$ cat src/rtl/lsu_pkg.sv
// lsu_pkg -- shared types, constants and helpers for the load/store unit.
//
// Contents:
//   lsu_state_t  : FSM state encoding (IDLE, REQ, WAIT, DONE, FAULT)
//   F3_*         : RV32I funct3 width/sign encodings for loads and stores
//   lsu_exc_t    : exception cause codes reported on exc_cause
//   f3_legal, f3_misaligned, store_strobe, store_data : decode helpers
//
// The datapath is fixed at 32 bits with four byte lanes.
package lsu_pkg;

   typedef enum logic [2:0] {
      ST_IDLE  = 3'd0,
      ST_REQ   = 3'd1,
      ST_WAIT  = 3'd2,
      ST_DONE  = 3'd3,
      ST_FAULT = 3'd4
   } lsu_state_t;

   localparam logic [2:0] F3_B  = 3'b000;
   localparam logic [2:0] F3_H  = 3'b001;
   localparam logic [2:0] F3_W  = 3'b010;
   localparam logic [2:0] F3_BU = 3'b100;
   localparam logic [2:0] F3_HU = 3'b101;

   typedef enum logic [1:0] {
      EXC_LOAD_MISALIGN  = 2'd0,
      EXC_STORE_MISALIGN = 2'd1,
      EXC_ILLEGAL_F3     = 2'd2,
      EXC_TIMEOUT        = 2'd3
   } lsu_exc_t;

   // Stores only exist in B/H/W flavours; the unsigned forms are load-only.
   function automatic logic f3_legal(input logic is_store, input logic [2:0] f3);
      logic ok_v;
      case (f3)
         F3_B, F3_H, F3_W: ok_v = 1'b1;
         F3_BU, F3_HU:     ok_v = ~is_store;
         default:          ok_v = 1'b0;
      endcase
      return ok_v;
   endfunction

   function automatic logic f3_misaligned(input logic [2:0] f3, input logic [1:0] lo);
      logic mis_v;
      case (f3)
         F3_H, F3_HU: mis_v = lo[0];
         F3_W:        mis_v = (lo != 2'b00);
         default:     mis_v = 1'b0;
      endcase
      return mis_v;
   endfunction

   function automatic logic [3:0] store_strobe(input logic [2:0] f3, input logic [1:0] lo);
      logic [3:0] strb_v;
      case (f3)
         F3_B:    strb_v = 4'b0001 << lo;
         F3_H:    strb_v = lo[1] ? 4'b1100 : 4'b0011;
         F3_W:    strb_v = 4'b1111;
         default: strb_v = 4'b0000;
      endcase
      return strb_v;
   endfunction

   // Replicating the datum across lanes lets the strobes alone pick the target bytes.
   function automatic logic [31:0] store_data(input logic [2:0] f3, input logic [31:0] wdata);
      logic [31:0] d_v;
      case (f3)
         F3_B:    d_v = {4{wdata[7:0]}};
         F3_H:    d_v = {2{wdata[15:0]}};
         default: d_v = wdata;
      endcase
      return d_v;
   endfunction

endpackage

$ cat src/rtl/lsu_if.sv
// lsu_if -- data-memory bus between the load/store unit and memory.
//
// Signals:
//   mem_req_valid / mem_req_ready : request handshake
//   mem_addr, mem_we, mem_wstrb, mem_wdata : request payload (word-aligned)
//   mem_rsp_valid, mem_rdata : response (also the store acknowledge)
// Modports: master (LSU side), slave (memory side).
interface lsu_if #(
   parameter int DATA_WIDTH = 32
);
   logic                  mem_req_valid;
   logic                  mem_req_ready;
   logic [DATA_WIDTH-1:0] mem_addr;
   logic                  mem_we;
   logic [3:0]            mem_wstrb;
   logic [DATA_WIDTH-1:0] mem_wdata;
   logic                  mem_rsp_valid;
   logic [DATA_WIDTH-1:0] mem_rdata;

   modport master (
      output mem_req_valid, mem_addr, mem_we, mem_wstrb, mem_wdata,
      input  mem_req_ready, mem_rsp_valid, mem_rdata
   );

   modport slave (
      input  mem_req_valid, mem_addr, mem_we, mem_wstrb, mem_wdata,
      output mem_req_ready, mem_rsp_valid, mem_rdata
   );
endinterface

$ cat src/rtl/lsu_load_align.sv
// lsu_load_align -- combinational lane select and sign/zero extension of load data.
//
// Ports:
//   rdata    in  32  raw word returned by memory
//   addr_lo  in  2   low effective-address bits selecting the lane
//   funct3   in  3   load width/sign encoding
//   data_out out 32  extended result for writeback
module lsu_load_align
   import lsu_pkg::*;
(
   input  logic [31:0] rdata,
   input  logic [1:0]  addr_lo,
   input  logic [2:0]  funct3,
   output logic [31:0] data_out
);

   logic [7:0]  byte_s;
   logic [15:0] half_s;

   assign byte_s = rdata[{addr_lo, 3'b000} +: 8];
   assign half_s = rdata[{addr_lo[1], 4'b0000} +: 16];

   // Width select and extension.
   always_comb begin
      data_out = 32'h0000_0000;
      case (funct3)
         F3_B:    data_out = {{24{byte_s[7]}}, byte_s};
         F3_H:    data_out = {{16{half_s[15]}}, half_s};
         F3_W:    data_out = rdata;
         F3_BU:   data_out = {24'h00_0000, byte_s};
         F3_HU:   data_out = {16'h0000, half_s};
         default: data_out = rdata;
      endcase
   end

endmodule

$ cat src/rtl/load_store_unit.sv
// load_store_unit -- memory-stage LSU: one data-memory transaction at a time.
//
// Build option: define LSU_TIMEOUT_EN to enable the response watchdog
// (TIMEOUT_CYCLES cycles in REQ/WAIT -> exception cause 3).
//
// Ports:
//   clk, rst (sync, active-high)
//   req_*  : request from execute (valid/ready, store flag, funct3, addr, wdata, rd)
//   mem    : lsu_if.master data-memory bus
//   wb_*   : one-cycle completion pulse with load result
//   exc_*  : one-cycle exception pulse with cause and faulting address
module load_store_unit
   import lsu_pkg::*;
#(
   parameter int DATA_WIDTH     = 32,
   parameter int TIMEOUT_CYCLES = 255
) (
   input  logic                  clk,
   input  logic                  rst,
   input  logic                  req_valid,
   output logic                  req_ready,
   input  logic                  req_is_store,
   input  logic [2:0]            req_funct3,
   input  logic [DATA_WIDTH-1:0] req_addr,
   input  logic [DATA_WIDTH-1:0] req_wdata,
   input  logic [4:0]            req_rd,
   lsu_if.master                 mem,
   output logic                  wb_valid,
   output logic                  wb_is_load,
   output logic [4:0]            wb_rd,
   output logic [DATA_WIDTH-1:0] wb_data,
   output logic                  exc_valid,
   output logic [1:0]            exc_cause,
   output logic [DATA_WIDTH-1:0] exc_addr
);

   lsu_state_t            state_r, state_s;
   logic                  is_store_r;
   logic [2:0]            funct3_r;
   logic [DATA_WIDTH-1:0] addr_r;
   logic [4:0]            rd_r;

   logic                  req_ready_r;
   logic                  mem_req_valid_r;
   logic [DATA_WIDTH-1:0] mem_addr_r;
   logic                  mem_we_r;
   logic [3:0]            mem_wstrb_r;
   logic [DATA_WIDTH-1:0] mem_wdata_r;
   logic                  wb_valid_r;
   logic                  wb_is_load_r;
   logic [4:0]            wb_rd_r;
   logic [DATA_WIDTH-1:0] wb_data_r;
   logic                  exc_valid_r;
   lsu_exc_t              exc_cause_r;
   logic [DATA_WIDTH-1:0] exc_addr_r;

   logic                  dec_legal_s;
   logic                  dec_misalign_s;
   lsu_exc_t              exc_cause_s;
   logic [DATA_WIDTH-1:0] exc_addr_s;
   logic [DATA_WIDTH-1:0] load_data_s;
   logic                  timeout_s;

   assign dec_legal_s    = f3_legal(req_is_store, req_funct3);
   assign dec_misalign_s = f3_misaligned(req_funct3, req_addr[1:0]);

   lsu_load_align u_align (
      .rdata    (mem.mem_rdata),
      .addr_lo  (addr_r[1:0]),
      .funct3   (funct3_r),
      .data_out (load_data_s)
   );

`ifdef LSU_TIMEOUT_EN
   localparam int TMO_W = (TIMEOUT_CYCLES < 2) ? 1 : $clog2(TIMEOUT_CYCLES);
   localparam logic [TMO_W-1:0] TMO_LAST = TMO_W'(TIMEOUT_CYCLES - 1);

   logic [TMO_W-1:0] tmo_cnt_r;

   // Watchdog: zero in the first REQ cycle, so the fault lands TIMEOUT_CYCLES after REQ entry.
   always_ff @(posedge clk) begin
      if (rst) begin
         tmo_cnt_r <= '0;
      end else if ((state_s == ST_REQ) && (state_r != ST_REQ)) begin
         tmo_cnt_r <= '0;
      end else if ((state_r == ST_REQ) || (state_r == ST_WAIT)) begin
         tmo_cnt_r <= tmo_cnt_r + TMO_W'(1);
      end else begin
         tmo_cnt_r <= tmo_cnt_r;
      end
   end

   assign timeout_s = (tmo_cnt_r == TMO_LAST);
`else
   assign timeout_s = 1'b0;
`endif

   // Next-state decode plus the cause/address to report if FAULT is entered.
   always_comb begin
      state_s     = state_r;
      exc_cause_s = EXC_ILLEGAL_F3;
      exc_addr_s  = addr_r;
      case (state_r)
         ST_IDLE: begin
            exc_addr_s = req_addr;
            if (req_valid) begin
               if (!dec_legal_s) begin
                  state_s     = ST_FAULT;
                  exc_cause_s = EXC_ILLEGAL_F3;
               end else if (dec_misalign_s) begin
                  state_s = ST_FAULT;
                  if (req_is_store) begin
                     exc_cause_s = EXC_STORE_MISALIGN;
                  end else begin
                     exc_cause_s = EXC_LOAD_MISALIGN;
                  end
               end else begin
                  state_s = ST_REQ;
               end
            end else begin
               state_s = ST_IDLE;
            end
         end
         ST_REQ: begin
            // A completing handshake wins over a simultaneous watchdog expiry.
            if (mem.mem_req_ready) begin
               state_s = ST_WAIT;
            end else if (timeout_s) begin
               state_s     = ST_FAULT;
               exc_cause_s = EXC_TIMEOUT;
            end else begin
               state_s = ST_REQ;
            end
         end
         ST_WAIT: begin
            if (mem.mem_rsp_valid) begin
               state_s = ST_DONE;
            end else if (timeout_s) begin
               state_s     = ST_FAULT;
               exc_cause_s = EXC_TIMEOUT;
            end else begin
               state_s = ST_WAIT;
            end
         end
         ST_DONE:  state_s = ST_IDLE;
         ST_FAULT: state_s = ST_IDLE;
         default:  state_s = ST_IDLE;
      endcase
   end

   // State register and all registered outputs, derived from the next state.
   always_ff @(posedge clk) begin
      if (rst) begin
         state_r         <= ST_IDLE;
         is_store_r      <= 1'b0;
         funct3_r        <= 3'b000;
         addr_r          <= '0;
         rd_r            <= 5'd0;
         req_ready_r     <= 1'b1;
         mem_req_valid_r <= 1'b0;
         mem_addr_r      <= '0;
         mem_we_r        <= 1'b0;
         mem_wstrb_r     <= 4'b0000;
         mem_wdata_r     <= '0;
         wb_valid_r      <= 1'b0;
         wb_is_load_r    <= 1'b0;
         wb_rd_r         <= 5'd0;
         wb_data_r       <= '0;
         exc_valid_r     <= 1'b0;
         exc_cause_r     <= EXC_LOAD_MISALIGN;
         exc_addr_r      <= '0;
      end else begin
         state_r         <= state_s;
         req_ready_r     <= (state_s == ST_IDLE);
         mem_req_valid_r <= (state_s == ST_REQ);
         wb_valid_r      <= (state_s == ST_DONE);
         exc_valid_r     <= (state_s == ST_FAULT);

         // Request fields and bus payload are captured once at accept and held.
         if ((state_r == ST_IDLE) && req_valid) begin
            is_store_r  <= req_is_store;
            funct3_r    <= req_funct3;
            addr_r      <= req_addr;
            rd_r        <= req_rd;
            mem_addr_r  <= {req_addr[DATA_WIDTH-1:2], 2'b00};
            mem_we_r    <= req_is_store;
            mem_wstrb_r <= req_is_store ? store_strobe(req_funct3, req_addr[1:0]) : 4'b0000;
            mem_wdata_r <= req_is_store ? store_data(req_funct3, req_wdata) : '0;
         end else begin
            is_store_r  <= is_store_r;
            funct3_r    <= funct3_r;
            addr_r      <= addr_r;
            rd_r        <= rd_r;
            mem_addr_r  <= mem_addr_r;
            mem_we_r    <= mem_we_r;
            mem_wstrb_r <= mem_wstrb_r;
            mem_wdata_r <= mem_wdata_r;
         end

         // Writeback fields are only non-zero during the DONE pulse.
         if (state_s == ST_DONE) begin
            wb_is_load_r <= ~is_store_r;
            wb_rd_r      <= rd_r;
            wb_data_r    <= is_store_r ? '0 : load_data_s;
         end else begin
            wb_is_load_r <= 1'b0;
            wb_rd_r      <= 5'd0;
            wb_data_r    <= '0;
         end

         if (state_s == ST_FAULT) begin
            exc_cause_r <= exc_cause_s;
            exc_addr_r  <= exc_addr_s;
         end else begin
            exc_cause_r <= EXC_LOAD_MISALIGN;
            exc_addr_r  <= '0;
         end
      end
   end

   assign req_ready         = req_ready_r;
   assign mem.mem_req_valid = mem_req_valid_r;
   assign mem.mem_addr      = mem_addr_r;
   assign mem.mem_we        = mem_we_r;
   assign mem.mem_wstrb     = mem_wstrb_r;
   assign mem.mem_wdata     = mem_wdata_r;
   assign wb_valid          = wb_valid_r;
   assign wb_is_load        = wb_is_load_r;
   assign wb_rd             = wb_rd_r;
   assign wb_data           = wb_data_r;
   assign exc_valid         = exc_valid_r;
   assign exc_cause         = exc_cause_r;
   assign exc_addr          = exc_addr_r;

endmodule

$ cat src/flat_wrapper.sv
// flat-port wrapper written by rule: the top's interface ports become plain ports
module load_store_unit_flat import lsu_pkg::*;
#(
   parameter int DATA_WIDTH     = 32,
   parameter int TIMEOUT_CYCLES = 255
)
  (clk, rst, req_valid, req_ready, req_is_store, req_funct3, req_addr, req_wdata, req_rd, wb_valid, wb_is_load, wb_rd, wb_data, exc_valid, exc_cause, exc_addr, mem_mem_req_valid, mem_mem_addr, mem_mem_we, mem_mem_wstrb, mem_mem_wdata, mem_mem_req_ready, mem_mem_rsp_valid, mem_mem_rdata);
  lsu_if #(.DATA_WIDTH(DATA_WIDTH)) mem_i ();
  input  logic clk;
  input  logic rst;
  input  logic req_valid;
  output logic req_ready;
  input  logic req_is_store;
  input  logic [2:0] req_funct3;
  input  logic [DATA_WIDTH-1:0] req_addr;
  input  logic [DATA_WIDTH-1:0] req_wdata;
  input  logic [4:0] req_rd;
  output logic wb_valid;
  output logic wb_is_load;
  output logic [4:0] wb_rd;
  output logic [DATA_WIDTH-1:0] wb_data;
  output logic exc_valid;
  output logic [1:0] exc_cause;
  output logic [DATA_WIDTH-1:0] exc_addr;
  output wire logic [$bits(mem_i.mem_req_valid)-1:0] mem_mem_req_valid;
  output wire logic [$bits(mem_i.mem_addr)-1:0] mem_mem_addr;
  output wire logic [$bits(mem_i.mem_we)-1:0] mem_mem_we;
  output wire logic [$bits(mem_i.mem_wstrb)-1:0] mem_mem_wstrb;
  output wire logic [$bits(mem_i.mem_wdata)-1:0] mem_mem_wdata;
  input wire logic [$bits(mem_i.mem_req_ready)-1:0] mem_mem_req_ready;
  input wire logic [$bits(mem_i.mem_rsp_valid)-1:0] mem_mem_rsp_valid;
  input wire logic [$bits(mem_i.mem_rdata)-1:0] mem_mem_rdata;
  assign mem_mem_req_valid = mem_i.mem_req_valid;
  assign mem_mem_addr = mem_i.mem_addr;
  assign mem_mem_we = mem_i.mem_we;
  assign mem_mem_wstrb = mem_i.mem_wstrb;
  assign mem_mem_wdata = mem_i.mem_wdata;
  assign mem_i.mem_req_ready = mem_mem_req_ready;
  assign mem_i.mem_rsp_valid = mem_mem_rsp_valid;
  assign mem_i.mem_rdata = mem_mem_rdata;
  load_store_unit #(.DATA_WIDTH(DATA_WIDTH), .TIMEOUT_CYCLES(TIMEOUT_CYCLES)) u_core (.clk(clk), .rst(rst), .req_valid(req_valid), .req_ready(req_ready), .req_is_store(req_is_store), .req_funct3(req_funct3), .req_addr(req_addr), .req_wdata(req_wdata), .req_rd(req_rd), .mem(mem_i), .wb_valid(wb_valid), .wb_is_load(wb_is_load), .wb_rd(wb_rd), .wb_data(wb_data), .exc_valid(exc_valid), .exc_cause(exc_cause), .exc_addr(exc_addr));
endmodule
$ cat config.mk
export PLATFORM = ihp-sg13g2
export DESIGN_NAME = load_store_unit_flat
export DESIGN_NICKNAME = d
export VERILOG_FILES = /design/src/rtl/lsu_pkg.sv /design/src/rtl/lsu_if.sv /design/src/rtl/lsu_load_align.sv /design/src/rtl/load_store_unit.sv /design/src/flat_wrapper.sv
export SDC_FILE = /design/constraint.sdc
export NUM_CORES = 1
export LEC_CHECK = 0
export ABC_AREA = 0
export BUFFER_PORTS_ARGS = -buffer_cell sg13g2_buf_2
export CAP_MARGIN = 20
export CORE_MARGIN = 30
export CORE_UTILIZATION = 45
export DETAILED_ROUTE_END_ITERATION = 8
export PLACE_DENSITY = 0.78
export REMOVE_ABC_BUFFERS = 1
export SLEW_MARGIN = 15
export SYNTH_ARGS = -nofsm -noshare
export SYNTH_HDL_FRONTEND = slang
export SYNTH_HIERARCHICAL = 1
export SYNTH_SLANG_ARGS = --single-unit
$ cat constraint.sdc
create_clock -name clk -period 1.17 [get_ports clk]
set_input_delay 0.234 -clock clk [delete_from_list [all_inputs] [get_ports clk]]
set_output_delay 0.234 -clock clk [all_outputs]
set_load 0.01 [all_outputs]
==> flow_summary_export.csv, run 1 <==
group,metric,value,unit
outcome,status,"complete, but fails checks",
outcome,violations,"fanout limit",
floorplan,die-area,52490,um^2
timing,drv_fanout,1,
final_layout,final_cells,1208,
setup_path,reg2reg_to,"u_core/addr_r[8]",
timing,worstMarginPinSlew,0.2579,ns
timing,fmax,0.9083,GHz
timing,timing.final.crit_share,94.10,%
timing,slew_headroom,89.71,%
global_route,grt_pass1_vias,6429,
cts,cts_tree,"built",
final_layout,layout_common_cells,"266 x buf_2, 155 x tiehi, 154 x dfrbpq_1",
routing,ant_nets,0,
run,maxCapViolations,0,
synthesis,ys_seq_area_share,59.01,%
hold_path,min_from,"req_addr[24]",
floorplan,core-area,28020,um^2
placed_design,dp.cells,1140,
global_route,grt_pass1_wl,48.38,mm
power,vdd_ir_drop_max,15.09,mV
final_layout,final_util,64.23,%
synthesis,ys_seq_elements,155,
placed_design,hpwlAfterDp,27.64,mm
hold_path,hold_end,"u_core/exc_addr[24]",
setup_path,startpoint,"u_core/state_r[1]",
setup_path,cp_data_required_time,1.40,ns
synthesis,ys_warn_count,5,
routing,firstDrtPassIters,5,
timing,finalMaxSlewViolations,0,
setup_path,startpoint_type,"flop",
setup_path,arrival,1.33,ns
timing,finalHoldViolations,0,
floorplan,die_h,229.1,um
timing,setup_violations,0,
global_route,track_usage,8.348,%
final_layout,insertedDiodeCount,0,
setup_path,r2r_cells,6,
setup_path,criticalPathCategory,"flop to flop",
global_route,grt_max_degree,17,
cts,clk_pin_slew,0.03,ns
routing,via_per_inst,5.153,
cts,cts_buffers,49,
global_route,globalRoute.totalOverflow,0,
final_layout,nNetsFinal,1315,
placed_design,port_buffers,252,
synthesis,synth_flop_cell,"dfrbpq_1",
setup_path,worstReg2RegStart,"u_core/state_r[1]",
routing,routed_wl,33.86,mm
routing,drc,0,
synthesis,syn_inst,736,
timing,rsz0062_at_grt,"true",
cts,cts.path.max_buffers,3,
hold_path,hold_class,"input pin to flop",
placed_design,placed_cell_area,16220,um^2
setup_path,ff2ff_setup_slack,0.07,ns
timing,skew,0.005356,ns
synthesis,yosysUniqueCellTypes,34,
power,p_leak,759.3,nW
global_route,antenna_found_initial,0,
routing,metal2Wirelength,18.18,mm
placed_design,gp_congestion,0.5845,
floorplan,initial_core_util,45.93,%
final_layout,layout-drive-gt1-share,28.06,%
final_layout,fin_area,18000,um^2
timing,period_needed,1.101,ns
cts,clockRootBuffer,"buf_8",
final_layout,final_common_cell,"buf_2",
synthesis,synth.avg_cell_area,17.49,um^2
routing,wire_per_inst,28.03,um
setup_path,crit_path_end_kind,"flop",
routing,vias,6225,
cts,cts.sinks,155,
power,power_density,812.4,nW/um^2
routing,wl_metal3,15.02,mm
routing,wl_metal4,630,um
setup_path,crit_fanout,8,
synthesis,synth_area,12870,um^2
cts,clock_latency,0.37,ns
floorplan,die_x,229.1,um
routing,drt_iter0_drc,263,
floorplan,rows,44,
hold_path,holdPathStages,2,
floorplan,tap_cells,0,
final_layout,syn_to_final_growth,39.84,%
cts,h-tree-depth,5,
floorplan,ioPinCount,255,
layer usage:
layer | global-route usage [%] | vias up | part of all wire, %
Metal2 | 20.80 | 2792 | 54
Metal4 | 0.01680 | 6 | 1.9
Metal3 | 13.35 | 134 | 44
Metal5 | 0 | - | 0.077
Metal1 | - | 3293 | -
cell type report:
class / count / area, um^2
Inverter: 30 / 165.1
Multi-Input combinational cell: 466 / 4322
Clock inverter: 5 / 27.22
Tie cell: 157 / 1139
Timing Repair Buffer: 346 / 3244
Sequential cell: 155 / 7595
Clock buffer: 49 / 1504
Fill cell: 1383 / 10020
cells by family after synthesis:
kind of cell / synth area share, %
AOI/OAI and AO/OA: 12.10
DFF: 59.01
xor gates and xnor gates: 0.1128
muxes: 2.679
and+or+nand+nor: 18.65
other: 0.1128
buffers and inverters: 7.332
state kept, by name, indices dropped and copies added, names as in the netlist:
signal and count:
u_core/mem.mem_we 1, u_core/wb_rd 5, u_core/req_ready 1, u_core/wb_data 32
u_core/mem.mem_wstrb 4, u_core/funct3_r 3, u_core/mem.mem_wdata 32, u_core/wb_valid 1
u_core/rd_r 5, u_core/mem.mem_req_valid 1, u_core/exc_addr 32, u_core/mem.mem_addr 1
u_core/state_r 3, u_core/exc_cause 2, u_core/wb_is_load 1, u_core/addr_r 31
synth_stat cells, drive strengths merged, types with 2 or more instances:
| library cell | n | area share, % |
|---|---|---|
| nor2b | 14 | 1.0 |
| a21o | 17 | 1.7 |
| mux2 | 19 | 2.7 |
| nand2b | 15 | 1.1 |
| nand3b | 4 | 0.39 |
| nor2 | 26 | 1.6 |
| nand3 | 15 | 1.1 |
| buf | 83 | 6.0 |
| a21oi | 75 | 5.3 |
| a22oi | 32 | 2.7 |
| o21ai | 34 | 2.4 |
| dfrbpq | 155 | 59 |
| nor3 | 3 | 0.27 |
| or2 | 3 | 0.21 |
| nor4 | 2 | 0.25 |
| inv | 30 | 1.3 |
| nand2 | 132 | 7.5 |
| and2 | 71 | 5.0 |
repair_timing:
| item | in CTS | in global routing |
|---|---|---|
| hold buffers | 9 | 4 |
| gates resized for setup | 2 | 8 |
| pin swaps | 0 | 2 |
| setup buffers | 0 | 1 |
| hold endpoints to repair | 9 | 4 |
| setup endpoints to repair | 2 | 40 |
where the power goes:
| part | total, W | internal, W | switching [W] |
|---|---|---|---|
| sequential | 0.00753 | 0.00746 | 0.0000715 |
| clock | 0.00586 | 0.00406 | 0.00180 |
| combinational | 0.00122 | 0.000526 | 0.000698 |
critical path, cell delays in order, from the launching register on:
cell and delay [ns]:
dfrbpq_1 0.23, or2_1 0.18, nor2_2 0.11, buf_2 0.14, buf_2 0.13, nand2_1 0.09, a21oi_1 0.10
how the worst max path moves through the flow:
stage,endpoint,slack [ns]
4_1_cts,u_core/addr_r[13],0.02
6_report,u_core/addr_r[8],0.07
2_1_floorplan,u_core/mem.mem_wstrb[1],-0.60
3_3_place_gp,u_core/mem.mem_wdata[12],0.0009
3_5_place_dp,u_core/addr_r[13],-0.04
5_1_grt,u_core/addr_r[8],-0.008
stage by stage:
| stage | TNS (ns) | hold slack (ns) | setup slack [ns] | total power, W |
|---|---|---|---|---|
| CTS | 0 | 0.0004184 | 0.02228 | 0.01466 |
| global placement | 0 | 0.2575 | 0.0009189 | 0.008730 |
| finish | 0 | 0.02644 | 0.06899 | 0.01462 |
| floorplan | -34.78 | 0.2545 | -0.6027 | 0.008131 |
| detailed placement | -0.09027 | 0.2654 | -0.03842 | 0.008760 |
| global route | -0.007621 | 0.0008634 | -0.007621 | 0.01506 |
(Power assumes the default switching activity.)
==> inputs of run 2 (changes only) <==
- BUFFER_PORTS_ARGS: -buffer_cell sg13g2_buf_2 -> -buffer_cell sg13g2_buf_4
==> flow_summary_export.csv, run 2 (same netlist as run 1, synthesis figures left out) <==
group,metric,value,unit
floorplan,ioPinCount,255,
placed_design,gp_congestion,0.5826,
routing,wire_per_inst,29.06,um
final_layout,layout-drive-gt1-share,27.39,%
power,total_power,0.01479,W
final_layout,multiInputGateArea,4318,um^2
timing,drv_fanout,1,
routing,wl_metal4,1.180,mm
routing,wl_metal3,15.23,mm
setup_path,crit_path_max_incr_delay,0.22,ns
routing,via_per_inst,5.182,
setup_path,crit_fanout,8,
setup_path,critPathTopFamily,"simple AND/OR/NAND/NOR gates",
cts,cts_tree,"built",
routing,drc,0,
timing,setup_violations,0,
routing,metal2Wirelength,19.11,mm
cts,clk_pin_slew,0.03,ns
final_layout,syn_to_final_growth,52.05,%
global_route,grt_max_degree,17,
timing,slew_headroom,89.72,%
final_layout,nFillCells,1265,
cts,clock_latency,0.38,ns
routing,drt_iter0_drc,368,
routing,ant_nets,0,
cts,cts_buffers,49,
floorplan,die_h,229.1,um
outcome,violations,"fanout limit",
setup_path,cp_slowest_cell,"nor2_2",
setup_path,startpoint_type,"flop",
floorplan,die-area,52490,um^2
timing,finalHoldViolations,0,
cts,clockRootBuffer,"buf_8",
global_route,globalRoute.totalOverflow,0,
power,power_density,756.0,nW/um^2
timing,timing.final.crit_share,95.12,%
routing,routed_wl,35.54,mm
power,power_frac_comb,9.5,%
setup_path,criticalPathCategory,"flop to flop",
power,p_int,0.01222,W
final_layout,regArea,7593,um^2
power,power.switching,0.002576,W
placed_design,hpwlAfterDp,28.09,mm
floorplan,tap_cells,0,
final_layout,layout_common_cells,"256 x buf_4, 155 x dfrbpq_1, 155 x tiehi",
timing,worstMarginPinSlew,0.2577,ns
setup_path,cp_data_required_time,1.42,ns
routing,firstDrtPassIters,4,
timing,skew,0.02033,ns
outcome,status,"complete, but fails checks",
run,maxCapViolations,0,
final_layout,nNetsFinal,1330,
timing,whs,0.04100,ns
cts,cts.path.max_buffers,3,
setup_path,crit_top_cell,"nor2_2",
power,seqPwrFrac,51.0,%
final_layout,final_common_cell,"buf_4",
floorplan,core-area,28020,um^2
floorplan,die_x,229.1,um
timing,fmax,0.8985,GHz
global_route,grt_pass1_wl,49.01,mm
setup_path,arrival,1.36,ns
global_route,grt_pass1_vias,6302,
setup_path,crit_path_end_kind,"flop",
power,p_leak,704.5,nW
global_route,antenna_found_initial,0,
routing,vias,6338,
floorplan,initial_core_util,45.93,%
cts,cts.sinks,155,
floorplan,rows,44,
cts,post-cts-setup-buffers,0,
final_layout,final_util,69.83,%
routing,top_layer,"Metal5",
setup_path,crit_path_cell_trace,"nor2_2 > nand3_1 > nor2_2 > buf_1 > and2_1",
setup_path,path_buf_inv,1,
power,vdd_ir_drop_max,22.76,mV
power,clock_power_share,39.6,%
final_layout,insertedDiodeCount,0,
timing,finalMaxSlewViolations,0,
timing,period_needed,1.113,ns
cts,h-tree-depth,5,
hold_path,hold_class,"input pin to flop",
global_route,track_usage,8.533,%
power,switching_share,17.41,%
placed_design,port_buffers,252,
## run 2: changes by cell type in the layout (fill, tap and decap cells not counted)
cell	delta
nor2_2	-1
buf_4	+249
buf_8	-2
nor2_1	+1
dfrbpq_1	+1
buf_2	-249
dlygate4sd3_1	+16
buf_1	+1
dfrbpq_2	-1
## run 2: timing repair
item | CTS | global route
endpoints found under the hold margin | 7 | 26
gates resized for setup | 0 | 2
hold buffers | 7 | 22
endpoints found under the setup margin | 0 | 11
## run 2: tightest hold or removal path: stages
cell,delay [ns]
buf_4,0.06
nand2_1,0.03
a21oi_1,0.05
## run 2: worst paths after layout
kind                     start             endpoint  slack (ns)  cells after the start
min reg2reg     u_core/rd_r[0]      u_core/wb_rd[0]        0.27                      1
min                  req_rd[4]       u_core/rd_r[4]        0.04                      3
max reg2reg  u_core/state_r[1]  u_core/exc_addr[27]        0.06                      5
max          u_core/state_r[1]  u_core/exc_addr[27]        0.06                      5
## run 2: per-layer routing
metal	up-vias	global-route usage, %
Metal1	3329	-
Metal2	2862	21.33
Metal3	145	13.54
Metal4	2	0.09238
Metal5	-	0
## run 2: area by class of cell
cell class,instances,share of cell area [%]
Sequential cell,155,38.80
Inverter,30,0.8438
Multi-Input combinational cell,466,22.07
Clock buffer,49,7.687
Timing Repair Buffer,361,24.64
Clock inverter,5,0.1391
Tie cell,157,5.823
## run 2: power groups by stage
| stage | registers, W | logic (W) | clock network (W) |
|---|---|---|---|
| floorplan | 0.00763 | 0.000506 | 0 |
| global placement | 0.00759 | 0.00130 | 0 |
| detailed placement | 0.00760 | 0.00131 | 0 |
| CTS | 0.00754 | 0.00133 | 0.00589 |
| global route | 0.00756 | 0.00153 | 0.00619 |
| finish | 0.00754 | 0.00140 | 0.00585 |
## run 2: through the flow
step                      std cells  setup TNS (ns)  cell area [um^2]  setup slack, ns
after floorplan                 808          -34.78             13220          -0.6027
after global placement         1140        -0.09921             17560         -0.02181
after detailed placement       1140         -0.2665             17560         -0.02016
after CTS                      1201               0             19210          0.04985
after global routing           1223        -0.04178             19570         -0.01987
final                          1223               0             19570          0.05706
==> inputs of run 3 (changes only) <==
- CELL_PAD_IN_SITES_DETAIL_PLACEMENT: default -> 0
- CELL_PAD_IN_SITES_GLOBAL_PLACEMENT: default -> 1
- CORE_UTILIZATION: 45 -> 40
- PLACE_DENSITY: 0.78 -> 0.86
==> flow_summary_export.csv, run 3 (same netlist as run 1, synthesis figures left out) <==
group,metric,value,unit
cts,h-tree-depth,5,
timing,worstMarginPinSlew,0.2638,ns
setup_path,reg2reg_to,"u_core/mem.mem_wdata[7]",
timing,finalHoldViolations,0,
cts,clock_latency,0.37,ns
run,maxCapViolations,0,
timing,rsz0062_at_grt,"false",
power,p_leak,916.9,nW
routing,drt_iter0_drc,335,
setup_path,crit_fanout,8,
power,clock_power_share,39.5,%
timing,finalMaxSlewViolations,0,
power,vdd_ir_drop_max,12.36,mV
global_route,grt_pass1_vias,6537,
power,power.switching,0.002586,W
timing,skew,0.008848,ns
cts,cts.sinks,155,
floorplan,core-area,31810,um^2
routing,routed_wl,35.12,mm
global_route,grt_use_metal2,20.56,%
timing,period_needed,1.072,ns
timing,timing.final.crit_share,91.60,%
floorplan,rows,47,
placed_design,gp_congestion,0.5741,
routing,wl_metal3,15.36,mm
global_route,grt_pass1_wl,50.91,mm
final_layout,final_cells,1231,
floorplan,ioPinCount,255,
setup_path,criticalPathCategory,"flop to flop",
placed_design,port_buffers,252,
power,seqPwrFrac,50.8,%
final_layout,layout-drive-gt1-share,27.21,%
routing,drc,0,
setup_path,worstReg2RegStart,"u_core/state_r[0]",
global_route,globalRoute.totalOverflow,0,
global_route,antenna_found_initial,0,
final_layout,nNetsFinal,1338,
cts,clk_pin_slew,0.03,ns
final_layout,nFillCells,1653,
floorplan,die_h,239.4,um
cts,cts_buffers,49,
timing,fmax,0.9331,GHz
setup_path,ff2ff_setup_slack,0.1,ns
final_layout,layout_common_cells,"257 x buf_4, 155 x dfrbpq_1, 155 x tiehi",
floorplan,tap_cells,0,
power,p_int,0.01224,W
global_route,busiest_layer,"Metal2",
global_route,grtUsagemetal3,12.59,%
setup_path,r2r_cells,6,
timing,setup_violations,0,
hold_path,hold_end,"u_core/exc_addr[3]",
cts,cts.path.max_buffers,3,
outcome,violations,"fanout limit",
power,total_power,0.01483,W
floorplan,die-area,57300,um^2
final_layout,fin_area,19690,um^2
power,power_frac_comb,9.6,%
final_layout,final_util,61.89,%
hold_path,holdPathStages,2,
setup_path,crit_path_end_kind,"flop",
routing,wire_per_inst,28.53,um
floorplan,die_x,239.4,um
placed_design,hpwlAfterDp,28.90,mm
power,power_density,753.2,nW/um^2
routing,vias,6226,
setup_path,cp_data_required_time,1.41,ns
placed_design,dp.cells,1144,
routing,metal2Wirelength,19.18,mm
final_layout,final_common_cell,"buf_4",
global_route,track_usage,8.080,%
outcome,status,"complete, but fails checks",
timing,finalSetupTns,0,ns
routing,via_per_inst,5.058,
power,switching_share,17.44,%
timing,slew_headroom,89.48,%
routing,ant_nets,0,
global_route,grt_max_degree,17,
placed_design,placed_cell_area,17610,um^2
cts,clockRootBuffer,"buf_8",
setup_path,arrival,1.31,ns
final_layout,insertedDiodeCount,0,
setup_path,startpoint_type,"flop",
routing,wl_metal4,577,um
hold_path,hold_class,"input pin to flop",
routing,firstDrtPassIters,4,
floorplan,initial_core_util,40.46,%
cts,cts_tree,"built",
timing,drv_fanout,1,
global_route,grt_use_metal4,0,%
hold_path,min_from,"req_addr[3]",
final_layout,syn_to_final_growth,52.97,%
[run 3: changes by cell type in the layout (fill, tap and decap cells not counted)]
cell and change:
dlygate4sd3_1 +1, buf_2 -5, buf_1 +8, buf_8 +3, nor2_1 -1, nor2_2 +1, buf_4 +1
[run 3: how the worst max path moves through the flow]
stage	slack (ns)	from	cells past startpoint	end
6_report	0.1	u_core/state_r[0]	6	u_core/mem.mem_wdata[7]
3_3_place_gp	-0.05	req_funct3[2]	6	u_core/exc_addr[21]
3_5_place_dp	-0.08	req_funct3[2]	6	u_core/exc_addr[21]
2_1_floorplan	-0.60	u_core/state_r[1]	4	u_core/mem.mem_wstrb[1]
5_1_grt	0.01	u_core/state_r[1]	6	u_core/wb_data[15]
4_1_cts	0.01	u_core/state_r[0]	6	u_core/addr_r[30]
[run 3: what timing repair did]
item	CTS	global route
endpoints found under the hold margin	27	3
gates resized for setup	1	6
endpoints found under the setup margin	2	36
pin swaps	1	2
setup buffers	1	2
hold buffers	27	3
[run 3: area by class of cell]
| cell class | count | area (um^2) | area share, % |
|---|---|---|---|
| inverters | 30 | 165.1 | 0.8387 |
| tie cells | 157 | 1139 | 5.788 |
| repair buffers | 369 | 4935 | 25.07 |
| clock inverters | 5 | 27.22 | 0.1382 |
| clock buffers | 49 | 1504 | 7.641 |
| flip-flops and latches | 155 | 7593 | 38.57 |
| multi-input cells | 466 | 4322 | 21.95 |
[run 3: power by group through the flow]
stage / combinational (W) / clock (W) / sequential (W)
3_3_place_gp: 0.00133 / 0 / 0.00759
4_1_cts: 0.00141 / 0.00594 / 0.00754
2_1_floorplan: 0.000506 / 0 / 0.00763
3_5_place_dp: 0.00134 / 0 / 0.00760
6_report: 0.00143 / 0.00586 / 0.00754
5_1_grt: 0.00156 / 0.00619 / 0.00755
[run 3: worst max-delay path, cell delays in order (launching register included)]
cell and delay (ns):
dfrbpq_1 0.22, or2_1 0.17, nor2_2 0.10, buf_1 0.12, buf_2 0.14, nand3_1 0.10, a21oi_1 0.09
[run 3: metal layers]
metal	up-vias	part of all wire, %
Metal1	3339	-
Metal2	2811	55
Metal3	76	44
Metal4	0	1.6
Metal5	-	0
[run 3: stage by stage]
stage	hold WS (ns)	worst slack, ns
final	0.02989	0.09828
after global routing	0.001165	0.01282
after CTS	0.001633	0.01154
after detailed placement	0.2611	-0.08078
after global placement	0.2585	-0.04803
after floorplan	0.2545	-0.6027
